[src/rtl/shift_pkg.sv]
// Shared mode and FSM state encodings for the sequential shifter.
// Helpers classify a raw 3-bit mode code as legal and/or shifting.
package shift_pkg;

  typedef enum logic [2:0] {
    MODE_DIRECT = 3'b000,
    MODE_LSR    = 3'b001,
    MODE_LSL    = 3'b010,
    MODE_ASR    = 3'b011,
    MODE_ROR    = 3'b100,
    MODE_ROL    = 3'b101
  } mode_e;

  typedef enum logic [1:0] {
    ST_IDLE  = 2'b00,
    ST_SHIFT = 2'b01,
    ST_HOLD  = 2'b10
  } state_e;

  function automatic logic is_legal_mode(input logic [2:0] m);
    return (m <= MODE_ROL);
  endfunction

  // Direct mode is legal but never enters SHIFT.
  function automatic logic is_shift_mode(input logic [2:0] m);
    return (m >= MODE_LSR) && (m <= MODE_ROL);
  endfunction

endpackage

[src/rtl/shift_seq_if.sv]
// Request/result handshake bundle for shift_seq.
// master drives requests and consumes results; slave is the shifter side.
interface shift_seq_if #(
  parameter int SIZE = 8
);
  localparam int AMT_W = $clog2(SIZE);

  logic [SIZE-1:0]  DataIn;
  logic [AMT_W-1:0] amtIn;
  logic [2:0]       codeShift;
  logic             inValid;
  logic             inReady;
  logic [SIZE-1:0]  shiftOut;
  logic             outValid;
  logic             outReady;
  logic             errOut;

  modport master (
    output DataIn, amtIn, codeShift, inValid, outReady,
    input  inReady, shiftOut, outValid, errOut
  );

  modport slave (
    input  DataIn, amtIn, codeShift, inValid, outReady,
    output inReady, shiftOut, outValid, errOut
  );

endinterface

[src/rtl/shift_seq_step.sv]
// One-position combinational shift/rotate for shift_seq; zero latency.
// Unknown or direct modes pass the value through with a zero out-bit.
module shift_step
  import shift_pkg::*;
#(
  parameter int SIZE = 8
) (
  input  logic [SIZE-1:0] val_i,
  input  logic [2:0]      mode_i,
  output logic [SIZE-1:0] next_o,
  output logic            out_bit_o
);

  always_comb begin
    next_o    = val_i;
    out_bit_o = 1'b0;
    case (mode_i)
      MODE_LSR: begin
        next_o    = {1'b0, val_i[SIZE-1:1]};
        out_bit_o = val_i[0];
      end
      MODE_LSL: begin
        next_o    = {val_i[SIZE-2:0], 1'b0};
        out_bit_o = val_i[SIZE-1];
      end
      MODE_ASR: begin
        next_o    = {val_i[SIZE-1], val_i[SIZE-1:1]};
        out_bit_o = val_i[0];
      end
      MODE_ROR: begin
        next_o    = {val_i[0], val_i[SIZE-1:1]};
        out_bit_o = val_i[0];
      end
      MODE_ROL: begin
        next_o    = {val_i[SIZE-2:0], val_i[SIZE-1]};
        out_bit_o = val_i[SIZE-1];
      end
      default: begin
        next_o    = val_i;
        out_bit_o = 1'b0;
      end
    endcase
  end

endmodule

[src/rtl/shift_seq.sv]
// Sequential shifter, one bit per cycle; result valid 1+amt cycles after the request cycle.
// inReady only in IDLE; result held in HOLD until outReady. SHIFT_SEQ_CARRY_EN adds carryOut.
module shift_seq
  import shift_pkg::*;
#(
  parameter int SIZE = 8
) (
  input  logic        clk,
  input  logic        rst_n,
`ifdef SHIFT_SEQ_CARRY_EN
  output logic        carryOut,
`endif
  shift_seq_if.slave  bus
);

  localparam int AMT_W = $clog2(SIZE);

  state_e           state_q, state_d;
  logic [SIZE-1:0]  shift_q, shift_d;
  logic [2:0]       mode_q, mode_d;
  logic [AMT_W-1:0] cnt_q, cnt_d;
  logic             err_q, err_d;
  logic             in_ready;
  logic             out_valid;
  logic [SIZE-1:0]  step_next;
`ifdef SHIFT_SEQ_CARRY_EN
  logic             carry_q, carry_d;
  logic             step_bit;
`else
  logic             unused_step_bit;
`endif

  shift_step #(.SIZE(SIZE)) u_step (
    .val_i     (shift_q),
    .mode_i    (mode_q),
    .next_o    (step_next),
`ifdef SHIFT_SEQ_CARRY_EN
    .out_bit_o (step_bit)
`else
    .out_bit_o (unused_step_bit)
`endif
  );

  always_comb begin
    state_d   = state_q;
    shift_d   = shift_q;
    mode_d    = mode_q;
    cnt_d     = cnt_q;
    err_d     = err_q;
    in_ready  = 1'b0;
    out_valid = 1'b0;
`ifdef SHIFT_SEQ_CARRY_EN
    carry_d   = carry_q;
`endif
    case (state_q)
      ST_IDLE: begin
        in_ready = 1'b1;
        if (bus.inValid) begin
          shift_d = bus.DataIn;
          mode_d  = bus.codeShift;
          cnt_d   = bus.amtIn;
          err_d   = !is_legal_mode(bus.codeShift);
`ifdef SHIFT_SEQ_CARRY_EN
          carry_d = 1'b0;
`endif
          if ((bus.amtIn != '0) && is_shift_mode(bus.codeShift)) begin
            state_d = ST_SHIFT;
          end else begin
            state_d = ST_HOLD;
          end
        end
      end
      ST_SHIFT: begin
        shift_d = step_next;
        cnt_d   = cnt_q - AMT_W'(1);
`ifdef SHIFT_SEQ_CARRY_EN
        carry_d = step_bit;
`endif
        // The step taken at count 1 is the last one, so leave SHIFT on the same edge.
        if (cnt_q == AMT_W'(1)) begin
          state_d = ST_HOLD;
        end
      end
      ST_HOLD: begin
        out_valid = 1'b1;
        if (bus.outReady) begin
          state_d = ST_IDLE;
        end
      end
      default: begin
        state_d = ST_IDLE;
      end
    endcase
  end

  always_ff @(posedge clk) begin
    if (!rst_n) begin
      state_q <= ST_IDLE;
      shift_q <= '0;
      mode_q  <= MODE_DIRECT;
      cnt_q   <= '0;
      err_q   <= 1'b0;
`ifdef SHIFT_SEQ_CARRY_EN
      carry_q <= 1'b0;
`endif
    end else begin
      state_q <= state_d;
      shift_q <= shift_d;
      mode_q  <= mode_d;
      cnt_q   <= cnt_d;
      err_q   <= err_d;
`ifdef SHIFT_SEQ_CARRY_EN
      carry_q <= carry_d;
`endif
    end
  end

  assign bus.inReady  = in_ready;
  assign bus.outValid = out_valid;
  assign bus.shiftOut = shift_q;
  assign bus.errOut   = err_q;
`ifdef SHIFT_SEQ_CARRY_EN
  assign carryOut     = carry_q;
`endif

endmodule

[src/flat_wrapper.sv]
// flat-port wrapper written by rule: the top's interface ports become plain ports
module shift_seq_flat import shift_pkg::*;
#(
  parameter int SIZE = 8
)
  (clk, rst_n, bus_DataIn, bus_amtIn, bus_codeShift, bus_inValid, bus_outReady, bus_inReady, bus_shiftOut, bus_outValid, bus_errOut);
  shift_seq_if #(.SIZE(SIZE)) bus_i ();
  input  logic clk;
  input  logic rst_n;
  input wire logic [$bits(bus_i.DataIn)-1:0] bus_DataIn;
  input wire logic [$bits(bus_i.amtIn)-1:0] bus_amtIn;
  input wire logic [$bits(bus_i.codeShift)-1:0] bus_codeShift;
  input wire logic [$bits(bus_i.inValid)-1:0] bus_inValid;
  input wire logic [$bits(bus_i.outReady)-1:0] bus_outReady;
  output wire logic [$bits(bus_i.inReady)-1:0] bus_inReady;
  output wire logic [$bits(bus_i.shiftOut)-1:0] bus_shiftOut;
  output wire logic [$bits(bus_i.outValid)-1:0] bus_outValid;
  output wire logic [$bits(bus_i.errOut)-1:0] bus_errOut;
  assign bus_i.DataIn = bus_DataIn;
  assign bus_i.amtIn = bus_amtIn;
  assign bus_i.codeShift = bus_codeShift;
  assign bus_i.inValid = bus_inValid;
  assign bus_i.outReady = bus_outReady;
  assign bus_inReady = bus_i.inReady;
  assign bus_shiftOut = bus_i.shiftOut;
  assign bus_outValid = bus_i.outValid;
  assign bus_errOut = bus_i.errOut;
  shift_seq #(.SIZE(SIZE)) u_core (.clk(clk), .rst_n(rst_n), .bus(bus_i));
endmodule
[config.mk]
export PLATFORM = ihp-sg13g2
export DESIGN_NAME = shift_seq_flat
export DESIGN_NICKNAME = d
export VERILOG_FILES = /design/src/rtl/shift_pkg.sv /design/src/rtl/shift_seq_if.sv /design/src/rtl/shift_seq_step.sv /design/src/rtl/shift_seq.sv /design/src/flat_wrapper.sv
export SDC_FILE = /design/constraint.sdc
export NUM_CORES = 1
export LEC_CHECK = 0
export BUFFER_PORTS_ARGS = -buffer_cell sg13g2_buf_1
export CORE_ASPECT_RATIO = 0.75
export CORE_MARGIN = 20
export CORE_UTILIZATION = 40
export DETAILED_ROUTE_END_ITERATION = 16
export HOLD_SLACK_MARGIN = 0.12
export SLEW_MARGIN = 20
export SYNTH_ARGS = -nofsm -noshare
export SYNTH_HDL_FRONTEND = slang
export SYNTH_HIERARCHICAL = 1
export SYNTH_SLANG_ARGS = --single-unit
[constraint.sdc]
create_clock -name clk -period 1.85 [get_ports clk]
set_clock_uncertainty 0.2 [all_clocks]
set_input_delay 0.555 -clock clk [delete_from_list [all_inputs] [get_ports clk]]
set_output_delay 0.555 -clock clk [all_outputs]
set_load 0.02 [all_outputs]
**Word-level counts from Yosys, hierarchy flattened**

Cells that the tools add are included.

- $add $sub $neg: 1
- $lt $le $gt $ge: 2
- Equal/unequal tests: 14
- Muxes and demuxes: 12
- Reduce and logical (&&, ||, !) cells: 11

Operators with widths:

| cell | number |
|---|---|
| $pmux W8 S5 | 1 |
| $pmux W8 S2 | 1 |
| $mux W2 | 4 |
| $mux W8 | 1 |
| $eq A3 B1 Y1 const B | 2 |
| $eq A3 B2 Y1 const B | 2 |
| $eq A3 B3 Y1 const B | 2 |
| $ne A2 B2 Y1 const B | 3 |
| $ne A6 B6 Y1 const B | 1 |
| $pmux W2 S3 | 1 |
| $pmux W3 S2 | 1 |
| $reduce_and A3 Y1 | 2 |
| $ne A5 B5 Y1 const B | 1 |
| $reduce_and A2 Y1 | 2 |
| $reduce_and A4 Y1 | 1 |
| $ge A3 B1 Y1 const B | 1 |
| $le A3 B3 Y1 const B | 1 |
| $mux W3 | 1 |
| $reduce_bool A3 Y1 | 1 |
| $sub A3 B1 Y3 const B | 1 |
| $eq A2 B1 Y1 const B | 1 |
| $eq A2 B2 Y1 const B | 1 |
| $logic_and A1 B1 Y1 | 2 |
| $logic_not A2 Y1 | 1 |
| other kinds (4) | 5 |

- Register bits: 17
- Input port bits: 18
- Output and inout bits: 11

**Logic depth before layout (Yosys ltp)**

Gate-level depths: netlist (run 1).

- Depth in word-level cells: 6
- Gate-level depth with buffers: 8
- Gate-level depth less buffers: 6

**Cells and area by module**

Netlist (run 1), hierarchy kept.

By module, submodules not included:

| module | times used | cells each | area an instance (sq um) | sequential area each (sq um) |
|---|---|---|---|---|
| shift_seq | 1 | 107 | 1819.8 | 832.8 |
| shift_step | 1 | 69 | 836.2 | 0.0 |

**Least setup slack after synthesis (run 1)**

Ideal clock, no wire load.

- Kind: input to register
- Start point: in bus_codeShift[2]
- End point: reg u_core.state_q[0]
- Setup time: 0.116 ns
- Arrival: 0.955 ns
- Data required time: 1.534 ns
- Setup slack: 0.579 ns
- Stages: 4
- Buffers on the path: 0
- Cell sequence: and2_1 -> or4_1 -> o21ai_1 -> and2_1

- Word-level cells in the longest chain between the ends: 6
- Elaborated cells between the ends (all ways): 7
- Classes of those cells: 2 x order compare; 3 x mux; 2 x reduce/logical

Ends and longest elaborated chain:

| what | RTL line | RTL |
|---|---|---|
| start: declaration | flat_wrapper.sv:12 | `input wire logic [$bits(bus_i.codeShift)-1:0] bus_codeShift;` |
| $ge A3 B1 Y1 or $le A3 B3 Y1 (tied branches) | shift_pkg.sv:26 | `return (m >= MODE_LSR) && (m <= MODE_ROL);` |
| $logic_and A1 B1 Y1 (*) | shift_pkg.sv:26 |  |
| $logic_and A1 B1 Y1 (*) | shift_seq.sv:66 | `if ((bus.amtIn != '0) && is_shift_mode(bus.codeShift)) begin` |
| $mux W2 (*) | shift_seq.sv:66 |  |
| $mux W2 (*) | shift_seq.sv:58 | `if (bus.inValid) begin` |
| $pmux W2 S3 (*) | shift_seq.sv:55 | `case (state_q)` |
| end signal: assignment | shift_seq.sv:107 | `state_q <= state_d;` |
| end: declaration | shift_seq.sv:18 | `state_e state_q, state_d;` |

Mark *: on every way between the ends. The rest lies on a longest branch, timed or not. The select of a mux whose other input is x is not followed.
A chain may end at the register's enable or synchronous reset.

**Final worst setup path (run 1)**

- Start point: reg u_core.state_q[1]
- End point: out bus_outValid

- Word-level cells in the longest chain between the ends: 2

Ends and longest elaborated chain:

| what | RTL line | RTL |
|---|---|---|
| $eq A2 B2 Y1 | shift_seq.sv:55 |  |
| $mux W1 | shift_seq.sv:55 |  |
| end: declaration | flat_wrapper.sv:17 | `output wire logic [$bits(bus_i.outValid)-1:0] bus_outValid;` |

No other way between the ends.

==> results of run 1 <==
worst paths after layout:
check | cells past startpoint | from | to | slack (ns)
max | 3 | u_core/state_q[1] | bus_outValid | 0.33
min | 2 | u_core/cnt_q[1] | u_core/cnt_q[1] | 0.12
max reg2reg | 7 | u_core/mode_q[0] | u_core/bus.shiftOut[0] | 0.42
min reg2reg | 2 | u_core/cnt_q[1] | u_core/cnt_q[1] | 0.12
stage by stage:
stage / setup WS, ns / cells / power, mW / hold slack, ns
after detailed placement: 0.2908 / 218 / 0.8649 / 0.1097
after floorplan: 0.5787 / 187 / 0.8258 / 0.08341
final: 0.3308 / 226 / 1.048 / 0.1226
after global routing: 0.2418 / 226 / 1.110 / 0.1649
after global placement: 0.3261 / 218 / 0.8655 / 0.1079
after CTS: 0.3190 / 226 / 1.058 / 0.1214
flip-flops by register name, summed over array words and instances (netlist names):
signal and count:
u_core/mode_q 3, u_core/state_q 2, u_core/cnt_q 3, u_core/bus.shiftOut 8, u_core/bus.errOut 1
cell usage in the layout, fill, tap and decap left out, drive strengths merged:
master	count
a21o	1
a21oi	15
a221oi	4
a22oi	6
and2	5
and3	1
buf	46
dfrbpq	17
inv	8
mux2	19
nand2	29
nand2b	7
nand3	10
nand3b	1
nand4	6
nor2	11
nor2b	6
nor3	4
o21ai	10
or3	2
or4	1
tiehi	17
final cells by class:
cell class / count / area, sq um
clock buffers: 5 / 72.58
clock inverters: 3 / 16.33
fillers: 365 / 3081
inverters: 5 / 27.22
multi-input cells: 138 / 1501
flip-flops and latches: 17 / 832.8
tie cells: 17 / 123.4
repair buffers: 41 / 299.4
per-layer routing:
| metal | vias up | part of all wire | track usage |
|---|---|---|---|
| Metal1 | 710 | - | - |
| Metal2 | 576 | 0.49 | 0.1139 |
| Metal3 | 10 | 0.50 | 0.08952 |
| Metal4 | 0 | 0.0044 | 0 |
| Metal5 | - | 0 | 0 |
report_power, final:
part / switching [mW] / total (mW) / internal (mW)
clock network: 0.0847 / 0.189 / 0.104
logic: 0.139 / 0.265 / 0.126
registers: 0.0449 / 0.595 / 0.550
total: 0.269 / 1.05 / 0.779
critical path, stage by stage (launching register included):
cell and delay [ns]:
dfrbpq_1 0.25, inv_1 0.09, nor2_1 0.10, buf_1 0.15
==> impl_metrics.toml, run 1 <==
[floorplanning]
coreArea_sq_um = 5953
nWellTaps = 0
io_pins = 29
rows = 17
die_x_um = 133.2
die_y_um = 109.9
initial_utilization = 0.4377
die-area_sq_um = 14640

[timing]
drv_fanout = 0
fin_crit_sh = 0.8212
finalHoldViolations = 0
period_minus_slack_ns = 1.519
finalSetupTns_ns = 0
finalSetupViolations = 0
rsz0062_at_grt = "no"
relSlewSlack = 0.8966
tightest_slew_ns = 0.2592
max_clock_freq_mhz = 658.2
maxSlewViolCount = 0

[placement]
placed_area_sq_um = 2783
gp_congestion = 0.4874
place_hpwl_um = 3957
port_buffers = 28

[routing]
drc = 0
wl_metal2_um = 2455
drt_iter0_drc = 53
metal4WireLength_um = 22
ant_nets = 0
drt_first_pass_iters = 4
route.metal3.wl_um = 2500
avgRoutedWirePerCell_um = 22.03
drt-total-wl_um = 4979
vias = 1296
routed_via_density = 5.735

[global_routing]
antenna_found_initial = 0
grt_max_degree = 9
grt_pass1_vias = 1371
gr-total-overflow = 0
grt_pass1_wl_um = 8452
globalRouteTotalUtil = 0.05022

[clocking]
root_buffer = "buf_4"
ctsResizeCount = 0
post-cts-setup-buffers = 0
cts_hold_buf = 0
cts.sinks = 17
cts_buffer_depth = 2
insertion_delay_ns = 0.18
htreeDepth = 2
cts_tree = "built"
cts_made_buffers = 5
clk_pin_slew_worst_paths_ns = 0.04

[yosys]
synth_area_sq_um = 2605
synthCells = 171
yosys_warnings = 5
synth_area_per_cell_sq_um = 15.24

[final_layout]
diodes = 0
drive_gt1_frac = 0.1195
final_util = 0.4825
design_area_sq_um = 2872
nets = 243
syn_to_final_growth_pct = 10.24

[worst_setup_path]
cp-start-kind = "flop"
crit_fanout = 6
worstPathArrival_ns = 0.76
required_ns = 1.09
path_class = "flop to primary output"
worst_setup_path_end_kind = "primary output"

[run]
maxCapViolCount = 0

[min_path]
hp-class = "flop to flop"

[pwr]
p_per_area_nw_per_um2 = 364.9
vdd_drop_max_mv = 4.440
p_leak_nw = 203.2

[status]
status = "completed"
(Power assumes the default switching activity.)
==> run 2, diff against run 1 <==
==> constraint.sdc (replaced) <==
create_clock -name clk -period 1.31 [get_ports clk]
set_clock_uncertainty 0.2 [all_clocks]
set_input_delay 0.393 -clock clk [delete_from_list [all_inputs] [get_ports clk]]
set_output_delay 0.393 -clock clk [all_outputs]
set_load 0.02 [all_outputs]
==> run 2 against run 1 <==
Die area unchanged. Setup slack got worse by 0.28 ns. Clock-buffer cell count is the same. First-iteration DRC count grew 32%. Critical path depth did not move. Sequential power increased by 39%. Cell count rose by 13%. Sequential share of layout area decreased by 3.1 points. Clock power increased by 44%. Critical path type unchanged.
==> impl_metrics.toml, run 2 (synthesis results as in run 1) <==
[floorplanning]
die-area_sq_um = 14640
die_x_um = 133.2
io_pins = 29
die_y_um = 109.9
initial_utilization = 0.4377
nWellTaps = 0
coreArea_sq_um = 5953
rows = 17

[global_routing]
grt_pass1_vias = 1410
grt_max_degree = 9
gr-total-overflow = 0
grt_pass1_wl_um = 8877
antenna_found_initial = 0
globalRouteTotalUtil = 0.05403

[worst_setup_path]
crit_chain = "buf_2, nor2_2, buf_8"
path_class = "flop to primary output"
crit_fanout = 6
cp_slowest_stage_delay_ns = 0.20
cp_slowest_cell = "dfrbpq_2"
worst_setup_path_end_kind = "primary output"
required_ns = 0.72
reg2reg_slack_ns = 0.05
worstPathArrival_ns = 0.67
path_delay_family = "flip-flops"
cp-start-kind = "flop"
critPathBufInv = 2

[clocking]
cts_buffer_depth = 2
cts_made_buffers = 5
cts.sinks = 17
cts_hold_buf = 0
clk_pin_slew_worst_paths_ns = 0.04
htreeDepth = 2
insertion_delay_ns = 0.18
root_buffer = "buf_4"
cts_tree = "built"

[final_layout]
nets = 273
mostFrequentLayoutCells = "buf_1, nand2_1, tiehi"
drive_gt1_frac = 0.2266
largest_reg_flops = 8
final_util = 0.5480
design_area_sq_um = 3262
layout_commonest_cell = "buf_1"
syn_to_final_growth_pct = 25.21
diodes = 0
stdcell_count = 256

[timing]
finalSetupViolations = 0
drv_fanout = 0
maxSlewViolCount = 0
finalSetupTns_ns = 0
hold_ws_ns = 0.1229
period_minus_slack_ns = 1.263
tightest_slew_ns = 0.1769
fin_crit_sh = 0.9639
finalHoldViolations = 0
fin_ws_ns = 0.04733
relSlewSlack = 0.9295
max_clock_freq_mhz = 792.0

[status]
status = "completed"

[pwr]
p_total_mw = 1.600
vdd_drop_max_mv = 3.315
p_per_area_nw_per_um2 = 490.4
p_leak_nw = 183.1

[placement]
place_ws_ns = -0.003417
place_hpwl_um = 4379
gp_congestion = 0.4971
dp.cells = 238
port_buffers = 28
placed_area_sq_um = 3016

[routing]
avgRoutedWirePerCell_um = 22.14
drc = 0
drt_first_pass_iters = 4
drt_iter0_drc = 70
routed_via_density = 5.426
vias = 1389
drt-total-wl_um = 5668
ant_nets = 0

[run]
maxCapViolCount = 0

[min_path]
hp-class = "flop to flop"
-- run 2: report_power, final --
group | internal [mW] | switching (mW) | total [mW]
Sequential | 0.781 | 0.0469 | 0.828
Combinational | 0.257 | 0.242 | 0.499
Clock | 0.147 | 0.126 | 0.273
Total | 1.18 | 0.415 | 1.60
-- run 2: routing by layer --
| metal | global-route usage | vias to the layer above | wire length [um] |
|---|---|---|---|
| Metal1 | - | 773 | - |
| Metal2 | 0.1279 | 597 | 3029 |
| Metal3 | 0.09219 | 16 | 2580 |
| Metal4 | 0 | 3 | 32 |
| Metal5 | 0 | - | 25 |
-- run 2: path summary, 6_finish.rpt --
check / depth (start not counted) / start / endpoint
max reg2reg: 7 / u_core/mode_q[0] / u_core/bus.shiftOut[6]
max: 3 / u_core/state_q[0] / bus_inReady
min reg2reg: 2 / u_core/cnt_q[1] / u_core/cnt_q[1]
min: 2 / u_core/cnt_q[1] / u_core/cnt_q[1]
-- run 2: final cells by class --
type	instances	area [sq um]
clock inverter	3	16.33
sequential	17	843.7
tie	17	123.4
timing repair buffer	71	656.8
inverter	5	29.03
multi-input combinational	138	1520
clock buffer	5	72.58
fill	364	2691
-- run 2: what timing repair did --
item	4_1_cts	5_1_grt
pin swaps	0	4
setup buffers	0	10
resized for setup	6	12
hold endpoints to repair	0	0
setup endpoints to repair	4	10
-- run 2: tightest hold or removal path: cells and delay by family (launching register included) --
family,cells,cell delay (ns)
compound gates,1,0.05
simple gates,1,0.04
flops,1,0.20
==> run 3, diff against run 2 <==
--- a/config.mk
+++ b/config.mk
@@ -14,5 +14,4 @@
 export SLEW_MARGIN = 20
 export SYNTH_ARGS = -nofsm -noshare
 export SYNTH_HDL_FRONTEND = slang
-export SYNTH_HIERARCHICAL = 1
 export SYNTH_SLANG_ARGS = --single-unit
==> run 3 against run 2 <==
Register-to-register slack better by 0.04 ns. Core utilization down 4.1 points. Synthesized area shrank 5.3%. Synthesized cell count did not move. Routed wire length decreased by 6.2%. Largest power group unchanged. Sequential power decreased by 0.5%. Via count is 2.4% lower. Die area is 3.5% lower. Worst hold slack improved by 0.029 ns. Maximum frequency rose by 0.64%.
==> impl_metrics.toml, run 3 <==
[routing]
wl_metal2_um = 2535
drt_iter0_drc = 50
routed_via_density = 5.697
drt-total-wl_um = 5316
route.metal3.wl_um = 2717
metal4WireLength_um = 63
vias = 1356
drt_first_pass_iters = 4
drc = 0
ant_nets = 0
avgRoutedWirePerCell_um = 22.34

[final_layout]
design_area_sq_um = 2941
mostFrequentLayoutCells = "buf_1, o21ai_1, tiehi"
largest_reg_flops = 8
layout_commonest_cell = "buf_1"
final_util = 0.5072
diodes = 0
nets = 255
syn_to_final_growth_pct = 19.19
drive_gt1_frac = 0.1176

[placement]
placed_area_sq_um = 2818
port_buffers = 28
place_hpwl_um = 4292
gp_congestion = 0.5240

[floorplanning]
rows = 17
initial_utilization = 0.4255
die-area_sq_um = 14120
coreArea_sq_um = 5799
nWellTaps = 0
die_y_um = 108.0
die_x_um = 130.7
io_pins = 29

[yosys]
synth-seq-cells = 17
yosys_warnings = 1
synth_top_area_frac = 0.3375
yosys_most_used_dff = "dfrbpq_1"
synth_cell_types = 28
synth_area_leaders = "dfrbpq_1, o21ai_1, a21o_1"
synth-seq-area-share = 0.3375
synthCells = 171
yosys.area.top_type = "dfrbpq_1"
synth_area_per_cell_sq_um = 14.43
yosys.cell_count.top_type = "o21ai_1"
synth_commonest_cells = "o21ai_1, dfrbpq_1, a21o_1, and2_1, nand2b_1"
synth_area_sq_um = 2468

[worst_setup_path]
worstPathArrival_ns = 0.66
cp_slowest_stage_delay_ns = 0.21
cp_slowest_cell = "dfrbpq_2"
reg2reg_slack_ns = 0.09
worst_setup_path_end_kind = "primary output"
cp-start-kind = "flop"
required_ns = 0.72
crit_fanout = 8
crit_chain = "buf_4, nor2_1, buf_2"
path_class = "flop to primary output"

[global_routing]
antenna_found_initial = 0
gr-max-usage-layer = "Metal2"
grt_pass1_vias = 1463
globalRouteTotalUtil = 0.05459
globalRoutemetal2Util = 0.1183
grt_max_degree = 9
grt_use_metal4 = 0
grt_pass1_wl_um = 8877
gr-total-overflow = 0
grt_use_metal3 = 0.1014

[timing]
tightest_slew_ns = 0.2147
max_clock_freq_mhz = 797.0
rsz0062_at_grt = "no"
maxSlewViolCount = 0
fin_crit_sh = 0.9578
drv_fanout = 0
finalSetupViolations = 0
period_minus_slack_ns = 1.255
relSlewSlack = 0.9144
finalHoldViolations = 0

[status]
status = "completed"

[clocking]
clk_pin_slew_worst_paths_ns = 0.05
cts_tree = "built"
cts_buffer_depth = 2
htreeDepth = 2
post-cts-setup-buffers = 0
insertion_delay_ns = 0.19
cts_made_buffers = 5
cts.sinks = 17
root_buffer = "buf_4"

[pwr]
vdd_drop_max_mv = 4.003
p_leak_nw = 190.5
p_per_area_nw_per_um2 = 494.8
p_total_mw = 1.455

[min_path]
hp-class = "flop to flop"

[run]
maxCapViolCount = 0
[run 3: cell count changes in the layout (fill, tap and decap cells not counted), sizes merged, moves of 5 or more]
cell and change:
nand2 -22, buf -14, mux2 -14, a21o +13
o21ai +13, a21oi -10, and2 +9, a221oi +5
nor2 -5
[run 3: per-layer routing]
metal | up-vias | part of all wire
Metal1 | 738 | -
Metal2 | 606 | 0.48
Metal3 | 12 | 0.51
Metal4 | 0 | 0.012
Metal5 | - | 0
[run 3: metrics by stage]
step / setup WS (ns) / hold slack [ns] / cells / setup TNS [ns]
6_report: 0.05532 / 0.1516 / 238 / 0
2_1_floorplan: 0.1137 / 0.1359 / 187 / 0
4_1_cts: 0.008543 / 0.1489 / 238 / 0
3_3_place_gp: 0.0001840 / 0.1276 / 230 / 0
3_5_place_dp: -0.03265 / 0.1345 / 230 / -0.1066
5_1_grt: 0.01059 / 0.1781 / 238 / 0
[run 3: final timing paths]
kind / cells after the start / startpoint / to
max: 3 / u_core.state_q[0] / bus_inReady
min: 2 / u_core.bus.shiftOut[5] / u_core.bus.shiftOut[5]
max reg2reg: 7 / u_core.mode_q[2] / u_core.bus.shiftOut[3]
min reg2reg: 2 / u_core.bus.shiftOut[5] / u_core.bus.shiftOut[5]
[run 3: cell type report]
| cell class | count | area, sq um |
|---|---|---|
| fillers | 354 | 2858 |
| inverters | 6 | 34.47 |
| clock buffers | 5 | 72.58 |
| repair buffers | 57 | 469.9 |
| tie cells | 17 | 123.4 |
| clock inverters | 3 | 16.33 |
| multi-input cells | 133 | 1383 |
| flip-flops and latches | 17 | 841.9 |
[run 3: report_power, final]
group | internal (mW) | total, mW | switching (mW)
registers | 0.776 | 0.824 | 0.0478
logic | 0.162 | 0.342 | 0.180
clock network | 0.147 | 0.289 | 0.141
[run 3: cell families after synthesis]
kind of cell	synth area share
muxes	0.03677
DFF	0.3375
AOI/OAI and AO/OA	0.2455
buffers and inverters	0.1007
other	0.002941
and+or+nand+nor	0.2765
[run 3: timing repair]
action,4_1_cts,5_1_grt
hold buffers,0,0
endpoints found under the setup margin,2,7
gates resized for setup,6,8
endpoints found under the hold margin,0,0
[run 3: critical path: cells and delay by family (launching register included)]
family	cells	cell delay, ns
flip-flops	1	0.21
AND/OR/NAND/NOR	1	0.06
buffers and inverters	2	0.21
